==> src/rtl/lenet_ctrl_pkg.sv <==
// Shared definitions for the LeNet layer sequencer: FSM states, layer ids
// and the score/class widths used by the sequencer and its argmax unit.
package lenet_ctrl_pkg;

    typedef enum logic [2:0] {
        IDLE,
        LAUNCH,
        WAIT,
        ARGMAX,
        DONE,
        ERR
    } seq_state_t;

    localparam logic [2:0] CONV1 = 3'd0;
    localparam logic [2:0] POOL1 = 3'd1;
    localparam logic [2:0] CONV2 = 3'd2;
    localparam logic [2:0] POOL2 = 3'd3;
    localparam logic [2:0] FC1   = 3'd4;
    localparam logic [2:0] FC2   = 3'd5;
    localparam logic [2:0] FC3   = 3'd6;

    localparam int NUM_CLASSES = 10;
    localparam int SCORE_W     = 16;
    localparam int CLASS_W     = 4;

endpackage

==> src/rtl/lenet_argmax.sv <==
// Running signed argmax over the final-layer score beats; the lower index wins ties.
module lenet_argmax
    import lenet_ctrl_pkg::*;
#(
    parameter int NUM_CLASSES = lenet_ctrl_pkg::NUM_CLASSES
) (
    input  logic               clk,
    input  logic               rst,
    input  logic               clear,
    input  logic               beat_valid,
    input  logic [SCORE_W-1:0] beat_data,
    output logic               last_beat,
    output logic [CLASS_W-1:0] result_index,
    output logic [SCORE_W-1:0] result_value
);

    logic [CLASS_W-1:0] count_reg;
    logic [CLASS_W-1:0] idx_reg;
    logic [SCORE_W-1:0] max_reg;
    logic               take;

    // Beat 0 always seeds the maximum; later beats must be strictly greater.
    assign take = beat_valid &&
                  ((count_reg == '0) || ($signed(beat_data) > $signed(max_reg)));

    assign result_value = take ? beat_data : max_reg;
    assign result_index = take ? count_reg : idx_reg;
    assign last_beat    = beat_valid && (count_reg == CLASS_W'(NUM_CLASSES - 1));

    always_ff @(posedge clk or posedge rst) begin
        if (rst) begin
            count_reg <= '0;
            idx_reg   <= '0;
            max_reg   <= '0;
        end else if (clear) begin
            count_reg <= '0;
            idx_reg   <= '0;
            max_reg   <= '0;
        end else if (beat_valid) begin
            count_reg <= count_reg + 1'b1;
            idx_reg   <= result_index;
            max_reg   <= result_value;
        end
    end

endmodule

==> src/rtl/lenet_layer_sequencer.sv <==
// Launches the LeNet layers in order, then reduces the class scores to an
// argmax result; a per-phase watchdog parks the FSM in ERR on a stall.
module lenet_layer_sequencer
    import lenet_ctrl_pkg::*;
#(
    parameter int NUM_LAYERS     = 7,
    parameter int NUM_CLASSES    = lenet_ctrl_pkg::NUM_CLASSES,
    parameter int TIMEOUT_CYCLES = 1048575
) (
    input  logic        sys_clk,
    input  logic        rst,
    input  logic        start,
    output logic        layer_start,
    output logic [2:0]  layer_id,
    input  logic        layer_done,
    input  logic        score_valid,
    input  logic [15:0] score_data,
    output logic        busy,
    output logic        done,
    output logic        error,
    output logic [3:0]  class_index,
    output logic [15:0] class_value
);

    localparam int                 TIMER_W    = $clog2(TIMEOUT_CYCLES + 1);
    localparam logic [2:0]         LAST_LAYER = 3'(NUM_LAYERS - 1);
    localparam logic [TIMER_W-1:0] TIMER_LAST = TIMER_W'(TIMEOUT_CYCLES - 1);

    seq_state_t         state_reg, state_next;
    logic               start_q;
    logic               start_edge;
    logic [2:0]         layer_id_reg, layer_id_next;
    logic [TIMER_W-1:0] timer_reg;
    logic               timed_state;
    logic               timer_expired;
    logic               accept_start;
    logic               argmax_clear;
    logic               beat_valid;
    logic               last_beat;
    logic [CLASS_W-1:0] result_index;
    logic [SCORE_W-1:0] result_value;
    logic [CLASS_W-1:0] class_index_reg;
    logic [SCORE_W-1:0] class_value_reg;

    assign start_edge    = start & ~start_q;
    assign timed_state   = (state_reg == WAIT) || (state_reg == ARGMAX);
    assign timer_expired = timed_state && (timer_reg == TIMER_LAST);
    assign beat_valid    = score_valid && (state_reg == ARGMAX);

    always_comb begin
        state_next    = state_reg;
        layer_id_next = layer_id_reg;
        accept_start  = 1'b0;
        argmax_clear  = 1'b0;
        case (state_reg)
            IDLE, DONE, ERR: begin
                if (start_edge) begin
                    state_next    = LAUNCH;
                    layer_id_next = CONV1;
                    accept_start  = 1'b1;
                end
            end
            LAUNCH: state_next = WAIT;
            WAIT: begin
                // A completion arriving with the watchdog expiry still counts.
                if (layer_done) begin
                    if (layer_id_reg == LAST_LAYER) begin
                        state_next   = ARGMAX;
                        argmax_clear = 1'b1;
                    end else begin
                        state_next    = LAUNCH;
                        layer_id_next = layer_id_reg + 3'd1;
                    end
                end else if (timer_expired) begin
                    state_next = ERR;
                end
            end
            ARGMAX: begin
                if (last_beat) begin
                    state_next = DONE;
                end else if (timer_expired) begin
                    state_next = ERR;
                end
            end
            default: state_next = IDLE;
        endcase
    end

    always_ff @(posedge sys_clk or posedge rst) begin
        if (rst) begin
            state_reg       <= IDLE;
            start_q         <= 1'b0;
            layer_id_reg    <= '0;
            timer_reg       <= '0;
            class_index_reg <= '0;
            class_value_reg <= '0;
        end else begin
            state_reg    <= state_next;
            start_q      <= start;
            layer_id_reg <= layer_id_next;
            // Restart the watchdog on every phase change so each WAIT/ARGMAX gets a full budget.
            if (timed_state && (state_next == state_reg)) begin
                timer_reg <= timer_reg + 1'b1;
            end else begin
                timer_reg <= '0;
            end
            if (accept_start) begin
                class_index_reg <= '0;
                class_value_reg <= '0;
            end else if (last_beat) begin
                class_index_reg <= result_index;
                class_value_reg <= result_value;
            end
        end
    end

    lenet_argmax #(
        .NUM_CLASSES (NUM_CLASSES)
    ) u_argmax (
        .clk          (sys_clk),
        .rst          (rst),
        .clear        (argmax_clear),
        .beat_valid   (beat_valid),
        .beat_data    (score_data),
        .last_beat    (last_beat),
        .result_index (result_index),
        .result_value (result_value)
    );

    assign layer_start = (state_reg == LAUNCH);
    assign busy        = (state_reg == LAUNCH) || timed_state;
    assign done        = (state_reg == DONE);
    assign error       = (state_reg == ERR);
    assign layer_id    = layer_id_reg;
    assign class_index = class_index_reg;
    assign class_value = class_value_reg;

endmodule
==> config.mk <==
export PLATFORM = ihp-sg13g2
export DESIGN_NAME = lenet_layer_sequencer
export DESIGN_NICKNAME = d
export VERILOG_FILES = /design/src/rtl/lenet_ctrl_pkg.sv /design/src/rtl/lenet_argmax.sv /design/src/rtl/lenet_layer_sequencer.sv
export SDC_FILE = /design/constraint.sdc
export NUM_CORES = 1
export LEC_CHECK = 0
export ABC_AREA = 0
export BUFFER_PORTS_ARGS = -buffer_cell sg13g2_buf_1
export CAP_MARGIN = 20
export CELL_PAD_IN_SITES_DETAIL_PLACEMENT = 0
export CELL_PAD_IN_SITES_GLOBAL_PLACEMENT = 2
export CORE_ASPECT_RATIO = 0.9
export CORE_MARGIN = 24
export CORE_UTILIZATION = 30
export CTS_CLUSTER_DIAMETER = 150
export DETAILED_ROUTE_END_ITERATION = 10
export GPL_TIMING_DRIVEN = 0
export PLACE_DENSITY = 0.71
export SLEW_MARGIN = 20
export SYNTH_ARGS = -nofsm -noshare
export SYNTH_HDL_FRONTEND = slang
export SYNTH_SLANG_ARGS = --single-unit
==> constraint.sdc <==
create_clock -name sys_clk -period 3.3 [get_ports sys_clk]
set_input_delay 0.99 -clock sys_clk [delete_from_list [all_inputs] [get_ports sys_clk]]
set_output_delay 0.99 -clock sys_clk [all_outputs]
set_load 0.02 [all_outputs]
==> impl_metrics.env, run 1 <==
export IMPL_status="complete, but fails checks"
export IMPL_violations="max-fanout violations"
export IMPL_cp_max_fo=8
export IMPL_num_rows=36
export IMPL_worstHoldEndpoint="class_value[9]"
export IMPL_synth_top_area_cell="dfrbpq_1"
export IMPL_cts_root_buf="buf_8"
export IMPL_die_width_um=204
export IMPL_tightest_slew_ps=473
export IMPL_synthesis_instances=385
export IMPL_largest_reg_flops=20
export IMPL_cts_sinks=71
export IMPL_grt_pass1_wl_um=20200
export IMPL_nFillCells=1378
export IMPL_required_ps=3470
export IMPL_ant_nets=0
export IMPL_worst_clock_skew_ps=3.22
export IMPL_die_h_um=188
export IMPL_worstReg2RegStart="u_argmax.max_reg[6]"
export IMPL_multi_input_area_um2=2860
export IMPL_irDropWorstVdd_v=0.00669
export IMPL_clkLatencyLatePin_ps=290
export IMPL_track_usage_pct=4.62
export IMPL_finalSetupViolCount=0
export IMPL_rr_worst_depth=11
export IMPL_portBuffers=47
export IMPL_ff_latch_area_um2=3480
export IMPL_ys_flop_type="dfrbpq_1"
export IMPL_relSlewSlack_pct=81.1
export IMPL_cts_hold_buf=0
export IMPL_cap_violations=0
export IMPL_rrSetupSlack_ps=1240
export IMPL_ys_warn_count=1
export IMPL_cp_start_kind="primary input"
export IMPL_fin_crit_sh_pct=79.0
export IMPL_grt_max_degree=17
export IMPL_avgViaCountPerCell=5.88
export IMPL_detail_route_iter0_violations=83
export IMPL_drive_above_1_share_pct=5.61
export IMPL_areaGrowthSynthToFinish_pct=20.0
export IMPL_wl_metal3_um=5980
export IMPL_synth_top_area_share_pct=53.2
export IMPL_diodes=0
export IMPL_highest_layer="Metal5"
export IMPL_critPathCaptureType="flip-flop"
export IMPL_rsz0062_at_grt="no"
export IMPL_finalHoldViolations=0
export IMPL_fmax_mhz=383
export IMPL_dp_hpwl_um=9720
export IMPL_cts_setup_buffers=0
export IMPL_die_area_um2=38300
export IMPL_cts_tree="built"
export IMPL_yosys_top_cells_count="dfrbpq_1 (71), nand2_1 (45), nor2_1 (38)"
export IMPL_synthTopCellsByArea="dfrbpq_1 (53%), nand2_1 (5.0%), nor2_1 (4.2%), xor2_1 (4.2%), nor2b_1 (4.0%)"
export IMPL_synth_seq_area_share_pct=53.2
export IMPL_finalSetupTns_ps=0
export IMPL_worstHoldPathCells=2
export IMPL_grt_pass1_vias=3122
export IMPL_cts_buffer_depth=2
export IMPL_grt_overflow=0
export IMPL_syn_avg_cell_area_um2=17.0
export IMPL_routed_wl_um=12600
export IMPL_place_congestion=0.500
export IMPL_design_core_area_um2=21200
export IMPL_p_per_area_nw_per_um2=414
export IMPL_syn_num_nets=406
export IMPL_vias=2826
export IMPL_p_leak_nw=865
export IMPL_drc=0
export IMPL_synthDistinctLibCells=32
export IMPL_antenna_found_initial=0
export IMPL_wl_metal4_um=41
export IMPL_clk_pin_slew_ps=30
export IMPL_arrival_ps=2780
export IMPL_wl_per_cell_um=26.2
export IMPL_r2r_end="class_value[3]"
export IMPL_nNetsFinal=495
export IMPL_dr_pass1_iters=4
export IMPL_start_util_pct=30.9
export IMPL_holdCritStartpoint="class_value[9]"
export IMPL_cts_buffers=17
export IMPL_slew_viol_final=0
export IMPL_synth_most_common_cell="dfrbpq_1"
export IMPL_ioPinCount=48
export IMPL_fin_area_um2=7850
export IMPL_synth_seq_cells=71
export IMPL_htreeDepth=4
export IMPL_netlist_area_um2=6540
export IMPL_nWellTaps=0
export IMPL_final_min_clock_period_ps=2610
export IMPL_cts_resized=0
export IMPL_wl_metal2_um=6590
export IMPL_crit_type="primary input to flip-flop"
export IMPL_fanout_violations=1
export IMPL_placed_area_um2=7050
export IMPL_hp_class="flip-flop to flip-flop"
-- where the power goes --
part / internal (mW) / total, mW / switching, mW
logic: 0.281 / 0.615 / 0.334
clock network: 0.732 / 1.03 / 0.302
registers: 1.48 / 1.60 / 0.122
-- worst max-delay path by stage --
stage / start / to / slack, ps / depth (start not counted)
after floorplan: rst / class_index[0] / 860 / 1
after detailed placement: score_data[6] / u_argmax.max_reg[14] / 370 / 12
after global placement: rst / class_value[11] / 230 / 2
final: score_data[6] / class_value[3] / 690 / 12
after global routing: score_data[6] / u_argmax.max_reg[15] / 540 / 12
after CTS: score_data[6] / class_value[3] / 680 / 12
-- kinds of logic after synthesis --
| family | synth area share [%] |
|---|---|
| AO/OA/AOI/OAI | 10.2 |
| multiplexers | 0.277 |
| AND/OR/NAND/NOR | 25.9 |
| XOR/XNOR | 7.32 |
| flip-flops | 53.2 |
| buffers and inverters | 3.16 |
-- worst max-delay path, stage by stage --
cell and delay [ps]:
buf_1 100, nor2b_1 60, nand3b_1 180, nor4_1 300
nand3_1 160, and2_1 140, a21oi_2 100, buf_1 220
buf_8 130, buf_1 190, a22oi_1 140, nand2_1 60
-- through the flow --
stage / hold slack, ps / worst slack, ps / total power, mW / utilization [%] / cells
floorplan: 269 / 864 / 2.04 / - / 385
global placement: 268 / 234 / 2.22 / 32.5 / 432
detailed placement: 272 / 374 / 2.24 / 33.3 / 455
CTS: 280 / 681 / 3.29 / 37.1 / 481
global route: 291 / 536 / 3.42 / 37.1 / 481
finish: 276 / 692 / 3.25 / 37.1 / 481
-- layout by cell type (no fill, tap or decap) --
master / instances
mux2_1: 1
nand2_1: 45
buf_4: 1
a21oi_1: 6
nor2b_1: 29
a21o_1: 19
or3_2: 1
or4_1: 1
buf_1: 77
or2_1: 1
nand2b_1: 27
a21o_2: 1
and4_1: 2
xnor2_1: 14
buf_2: 2
a21oi_2: 2
nand4_1: 13
a22oi_1: 21
buf_16: 16
dfrbpq_1: 71
buf_8: 3
a221oi_1: 2
nor3_1: 5
xor2_1: 19
nor2_1: 38
o21ai_1: 8
nor4_1: 7
and3_1: 3
nor2_2: 1
nand3b_1: 1
and2_1: 8
inv_1: 23
nand3_1: 13
-- layout make-up --
| cell class | instances | area share [%] |
|---|---|---|
| Sequential cell | 71 | 44.3 |
| Inverter | 14 | 0.971 |
| Multi-Input combinational cell | 288 | 36.4 |
| Clock buffer | 17 | 9.54 |
| Clock inverter | 9 | 0.624 |
| Timing Repair Buffer | 70 | 6.47 |
| Buffer | 12 | 1.66 |
-- routing by layer --
metal | up-vias | GRT usage, %
Metal1 | 1555 | -
Metal2 | 1258 | 10.6
Metal3 | 11 | 8.10
Metal4 | 2 | 0
Metal5 | - | 0
No activity file was read; power rests on OpenSTA's default activity.
==> inputs of run 2 (changes only) <==
Settings changed: PLACE_DENSITY 0.71 to 0.74.
Clock period 3.3 ns to 2.2 ns, I/O delays scaled along.
==> impl_metrics.env, run 2 (synthesis gave the netlist of run 1 again) <==
export IMPL_required_ps=2370
export IMPL_htreeDepth=4
export IMPL_worst_clock_skew_ps=5.34
export IMPL_diodes=0
export IMPL_portBuffers=47
export IMPL_wl_per_cell_um=25.9
export IMPL_grt_pass1_wl_um=20000
export IMPL_finalHoldViolations=0
export IMPL_crit_type="primary input to flip-flop"
export IMPL_rsz0062_at_grt="no"
export IMPL_nWellTaps=0
export IMPL_arrival_ps=2220
export IMPL_worstHoldPathCells=2
export IMPL_clk_pin_slew_ps=30
export IMPL_die_h_um=188
export IMPL_fmax_mhz=490
export IMPL_grt_overflow=0
export IMPL_slew_viol_final=0
export IMPL_relSlewSlack_pct=83.9
export IMPL_tightest_slew_ps=403
export IMPL_antenna_found_initial=0
export IMPL_num_rows=36
export IMPL_rrSetupSlack_ps=390
export IMPL_nNetsFinal=498
export IMPL_drive_above_1_share_pct=7.23
export IMPL_cts_tree="built"
export IMPL_drc=0
export IMPL_wl_metal4_um=133
export IMPL_final_min_clock_period_ps=2040
export IMPL_total_power_mw=4.90
export IMPL_finalSetupTns_ps=0
export IMPL_irDropWorstVdd_v=0.0102
export IMPL_die_width_um=204
export IMPL_p_leak_nw=865
export IMPL_fanout_violations=1
export IMPL_start_util_pct=30.9
export IMPL_cts_buffers=17
export IMPL_design_core_area_um2=21200
export IMPL_final_cell_mix="buf_1 (75), dfrbpq_1 (71), nand2_1 (45), nor2_1 (38), nor2b_1 (29)"
export IMPL_hp_class="flip-flop to flip-flop"
export IMPL_rr_worst_depth=12
export IMPL_clkLatencyLatePin_ps=290
export IMPL_critPathCaptureType="flip-flop"
export IMPL_cts_buffer_depth=2
export IMPL_ioPinCount=48
export IMPL_routed_wl_um=12500
export IMPL_vias=2880
export IMPL_cts_sinks=71
export IMPL_holdCritStartpoint="class_value[14]"
export IMPL_place_congestion=0.486
export IMPL_final_common_cell="buf_1"
export IMPL_violations="max-fanout violations"
export IMPL_cap_violations=0
export IMPL_worstHoldEndpoint="class_value[14]"
export IMPL_largest_reg_flops=20
export IMPL_p_per_area_nw_per_um2=619
export IMPL_areaGrowthSynthToFinish_pct=21.0
export IMPL_track_usage_pct=4.53
export IMPL_grt_max_degree=17
export IMPL_status="complete, but fails checks"
export IMPL_r2r_end="u_argmax.max_reg[13]"
export IMPL_dr_pass1_iters=4
export IMPL_avgViaCountPerCell=5.95
export IMPL_ant_nets=0
export IMPL_die_area_um2=38300
export IMPL_fin_crit_sh_pct=92.9
export IMPL_cts_root_buf="buf_8"
export IMPL_worstReg2RegStart="u_argmax.max_reg[6]"
export IMPL_wl_metal2_um=6410
export IMPL_dp_hpwl_um=9770
export IMPL_wl_metal3_um=5970
export IMPL_detail_route_iter0_violations=91
export IMPL_grt_pass1_vias=3125
export IMPL_cp_start_kind="primary input"
export IMPL_cp_max_fo=8
export IMPL_cts_hold_buf=0
export IMPL_finalSetupViolCount=0
-- run 2: cell count changes in the layout (fill, tap and decap cells not counted), sizes merged --
cell | previous run | this run
buf | 99 | 102
-- run 2: final cells by class --
cell class	count	area, um2
fill	1374	13200
clock buffer	17	749
multi-input combinational	288	2890
timing repair buffer	73	544
buffer	12	131
inverter	14	76.2
clock inverter	9	49.0
sequential	71	3480
-- run 2: per-stage QoR --
stage	setup WS (ps)	instance area, um2	instances	util (%)	hold slack (ps)
2_1_floorplan	94.4	6540	385	-	269
3_3_place_gp	-502	6890	432	32.5	268
3_5_place_dp	-401	7050	455	33.3	273
4_1_cts	65.8	7870	481	37.2	280
5_1_grt	24.0	7920	484	37.4	295
6_report	157	7920	484	37.4	275
-- run 2: what timing repair did --
action | in CTS | in global routing
setup buffers | 0 | 3
pin swaps | 0 | 4
setup endpoints to repair | 16 | 23
gates resized for setup | 4 | 3
-- run 2: how the worst max path moves through the flow --
stage / start / end / slack [ps] / cells after the start
CTS: score_data[2] / class_value[1] / 70 / 12
global placement: rst / class_value[11] / -500 / 2
detailed placement: score_data[6] / u_argmax.max_reg[9] / -400 / 12
finish: score_data[6] / u_argmax.max_reg[13] / 160 / 13
global route: score_data[6] / u_argmax.max_reg[9] / 20 / 13
floorplan: rst / class_index[0] / 90 / 1
-- run 2: critical path: stages --
cell and delay [ps]:
buf_1 110, nor2b_1 70, nand3b_1 110, buf_4 100, nor4_1 150, or4_1 160, a21o_2 140, a21oi_2 70
nor2_2 110, buf_2 170, buf_8 100, buf_2 130, a21o_1 130
-- run 2: layer usage --
layer | global-route usage (%) | vias to the layer above | part of all wire, %
Metal5 | 0 | - | 0
Metal4 | 0 | 0 | 1.1
Metal3 | 7.94 | 24 | 48
Metal2 | 10.4 | 1292 | 51
Metal1 | - | 1564 | -
-- run 2: report_power, final --
group	switching, mW	internal (mW)
clock network	0.457	1.10
logic	0.511	0.436
registers	0.183	2.22
==> inputs of run 3 (changes only) <==
Settings changed: PLACE_DENSITY 0.74 to 0.71.
Clock period 2.2 ns to 2.1 ns, I/O delays scaled along.
==> impl_metrics.env, run 3 (synthesis gave the netlist of run 1 again) <==
export IMPL_cts_root_buf="buf_8"
export IMPL_final_cell_mix="buf_1 (73), dfrbpq_1 (71), nand2_1 (45), nor2_1 (38), nor2b_1 (28)"
export IMPL_fanout_violations=1
export IMPL_p_per_area_nw_per_um2=647
export IMPL_antenna_found_initial=0
export IMPL_grt_pass1_wl_um=20200
export IMPL_place_congestion=0.500
export IMPL_wl_per_cell_um=26.3
export IMPL_avgViaCountPerCell=5.85
export IMPL_num_rows=36
export IMPL_cap_violations=0
export IMPL_cts_sinks=71
export IMPL_largest_reg_flops=20
export IMPL_routed_wl_um=12700
export IMPL_hp_class="flip-flop to flip-flop"
export IMPL_r2r_end="class_value[3]"
export IMPL_final_min_clock_period_ps=1990
export IMPL_final_common_cell="buf_1"
export IMPL_grt_max_degree=17
export IMPL_irDropWorstVdd_v=0.0106
export IMPL_finalSetupViolCount=0
export IMPL_htreeDepth=4
export IMPL_detail_route_iter0_violations=76
export IMPL_ff_latch_area_um2=3480
export IMPL_start_util_pct=30.9
export IMPL_fin_crit_sh_pct=94.9
export IMPL_cp_max_fo=8
export IMPL_nNetsFinal=497
export IMPL_die_h_um=188
export IMPL_total_power_mw=5.14
export IMPL_ant_nets=0
export IMPL_die_width_um=204
export IMPL_design_core_area_um2=21200
export IMPL_p_sw_mw=1.20
export IMPL_critPathCaptureType="flip-flop"
export IMPL_fin_util_pct=37.5
export IMPL_drc=0
export IMPL_track_usage_pct=4.62
export IMPL_power_frac_clock_pct=31.6
export IMPL_cts_buffer_depth=2
export IMPL_grt_overflow=0
export IMPL_portBuffers=47
export IMPL_worstReg2RegStart="u_argmax.max_reg[6]"
export IMPL_areaGrowthSynthToFinish_pct=21.4
export IMPL_switching_share_pct=23.4
export IMPL_tightest_slew_ps=464
export IMPL_nWellTaps=0
export IMPL_clk_pin_slew_ps=30
export IMPL_diodes=0
export IMPL_rr_worst_depth=11
export IMPL_vias=2827
export IMPL_ioPinCount=48
export IMPL_cp_start_kind="primary input"
export IMPL_relSlewSlack_pct=81.5
export IMPL_required_ps=2270
export IMPL_cts_buffers=17
export IMPL_cp_common_cell="buf_2"
export IMPL_p_comb_share_pct=19.4
export IMPL_critical_path_max_stage_delay_ps=210
export IMPL_violations="max-fanout violations"
export IMPL_crit_type="primary input to flip-flop"
export IMPL_nFillCells=1368
export IMPL_grt_pass1_vias=3125
export IMPL_worstHoldPathCells=2
export IMPL_arrival_ps=2170
export IMPL_crit_slowest_cell="nor4_1"
export IMPL_seq_power_share_pct=49.0
export IMPL_fmax_mhz=502
export IMPL_finalHoldViolations=0
export IMPL_path_cells="buf_1, nor2b_1, nand3b_1, nor4_1, or4_1, a21o_2, and3_1, buf_2, buf_4, buf_2, a22oi_1, nand2_1"
export IMPL_cts_tree="built"
export IMPL_die_area_um2=38300
export IMPL_status="complete, but fails checks"
export IMPL_clkLatencyLatePin_ps=290
export IMPL_pre_cts_ws_ps=-466
export IMPL_rrSetupSlack_ps=300
export IMPL_p_leak_nw=862
export IMPL_worst_clock_skew_ps=3.40
export IMPL_slew_viol_final=0
export IMPL_internal_power_mw=3.94
export IMPL_worstHoldEndpoint="class_value[9]"
export IMPL_dr_pass1_iters=4
export IMPL_dp_hpwl_um=9720
export IMPL_drive_above_1_share_pct=7.87
export IMPL_multi_input_area_um2=2910
export IMPL_holdCritStartpoint="class_value[9]"
export IMPL_setup_slack_ps=108
run 3: final cells by class:
class | count | area share (%)
Multi-Input combinational cell | 288 | 36.6
Inverter | 14 | 0.959
Timing Repair Buffer | 72 | 6.97
Clock inverter | 9 | 0.617
Clock buffer | 17 | 9.43
Sequential cell | 71 | 43.8
Buffer | 12 | 1.64
run 3: power groups by stage:
stage / clock network [mW] / registers (mW) / logic [mW]
after floorplan: 0 / 2.57 / 0.634
after global placement: 0 / 2.55 / 0.937
after detailed placement: 0 / 2.53 / 0.988
after CTS: 1.66 / 2.52 / 0.999
after global routing: 1.72 / 2.55 / 1.13
final: 1.63 / 2.52 / 0.998
run 3: worst max path at each step:
stage | startpoint | endpoint | slack [ps] | depth (start not counted)
after floorplan | rst | class_index[0] | 20 | 1
after global placement | rst | class_value[11] | -610 | 2
after detailed placement | score_data[6] | u_argmax.max_reg[14] | -470 | 12
after CTS | score_data[0] | class_value[3] | 4 | 12
after global routing | score_data[6] | u_argmax.max_reg[14] | -30 | 11
final | score_data[6] | class_value[3] | 110 | 12
run 3: metal layers:
| metal | track usage, % | vias to the layer above | wire (um) |
|---|---|---|---|
| Metal1 | - | 1558 | - |
| Metal2 | 10.6 | 1263 | 6610 |
| Metal3 | 8.08 | 6 | 5970 |
| Metal4 | 0 | 0 | 105 |
| Metal5 | 0 | - | 0 |
run 3: timing repair:
action | 4_1_cts | 5_1_grt
pin swaps | 0 | 2
endpoints found under the setup margin | 16 | 25
hold buffers | 0 | 0
cloned | 0 | 0
setup buffers | 0 | 2
resized for setup | 5 | 9
run 3: stage by stage:
stage / TNS (ps) / std cells / cell area, um2 / hold slack, ps
floorplan: 0 / 385 / 6540 / 269
global placement: -45770 / 432 / 6890 / 268
detailed placement: -10540 / 455 / 7050 / 272
CTS: 0 / 481 / 7880 / 280
global route: -185 / 483 / 7940 / 291
finish: 0 / 483 / 7940 / 276
run 3: worst max-delay path: cells and delay by family:
kind                   cells  cell delay [ps]
buffers and inverters      4              480
AOI/OAI and AO/OA          2              240
and+or+nand+nor            6              810
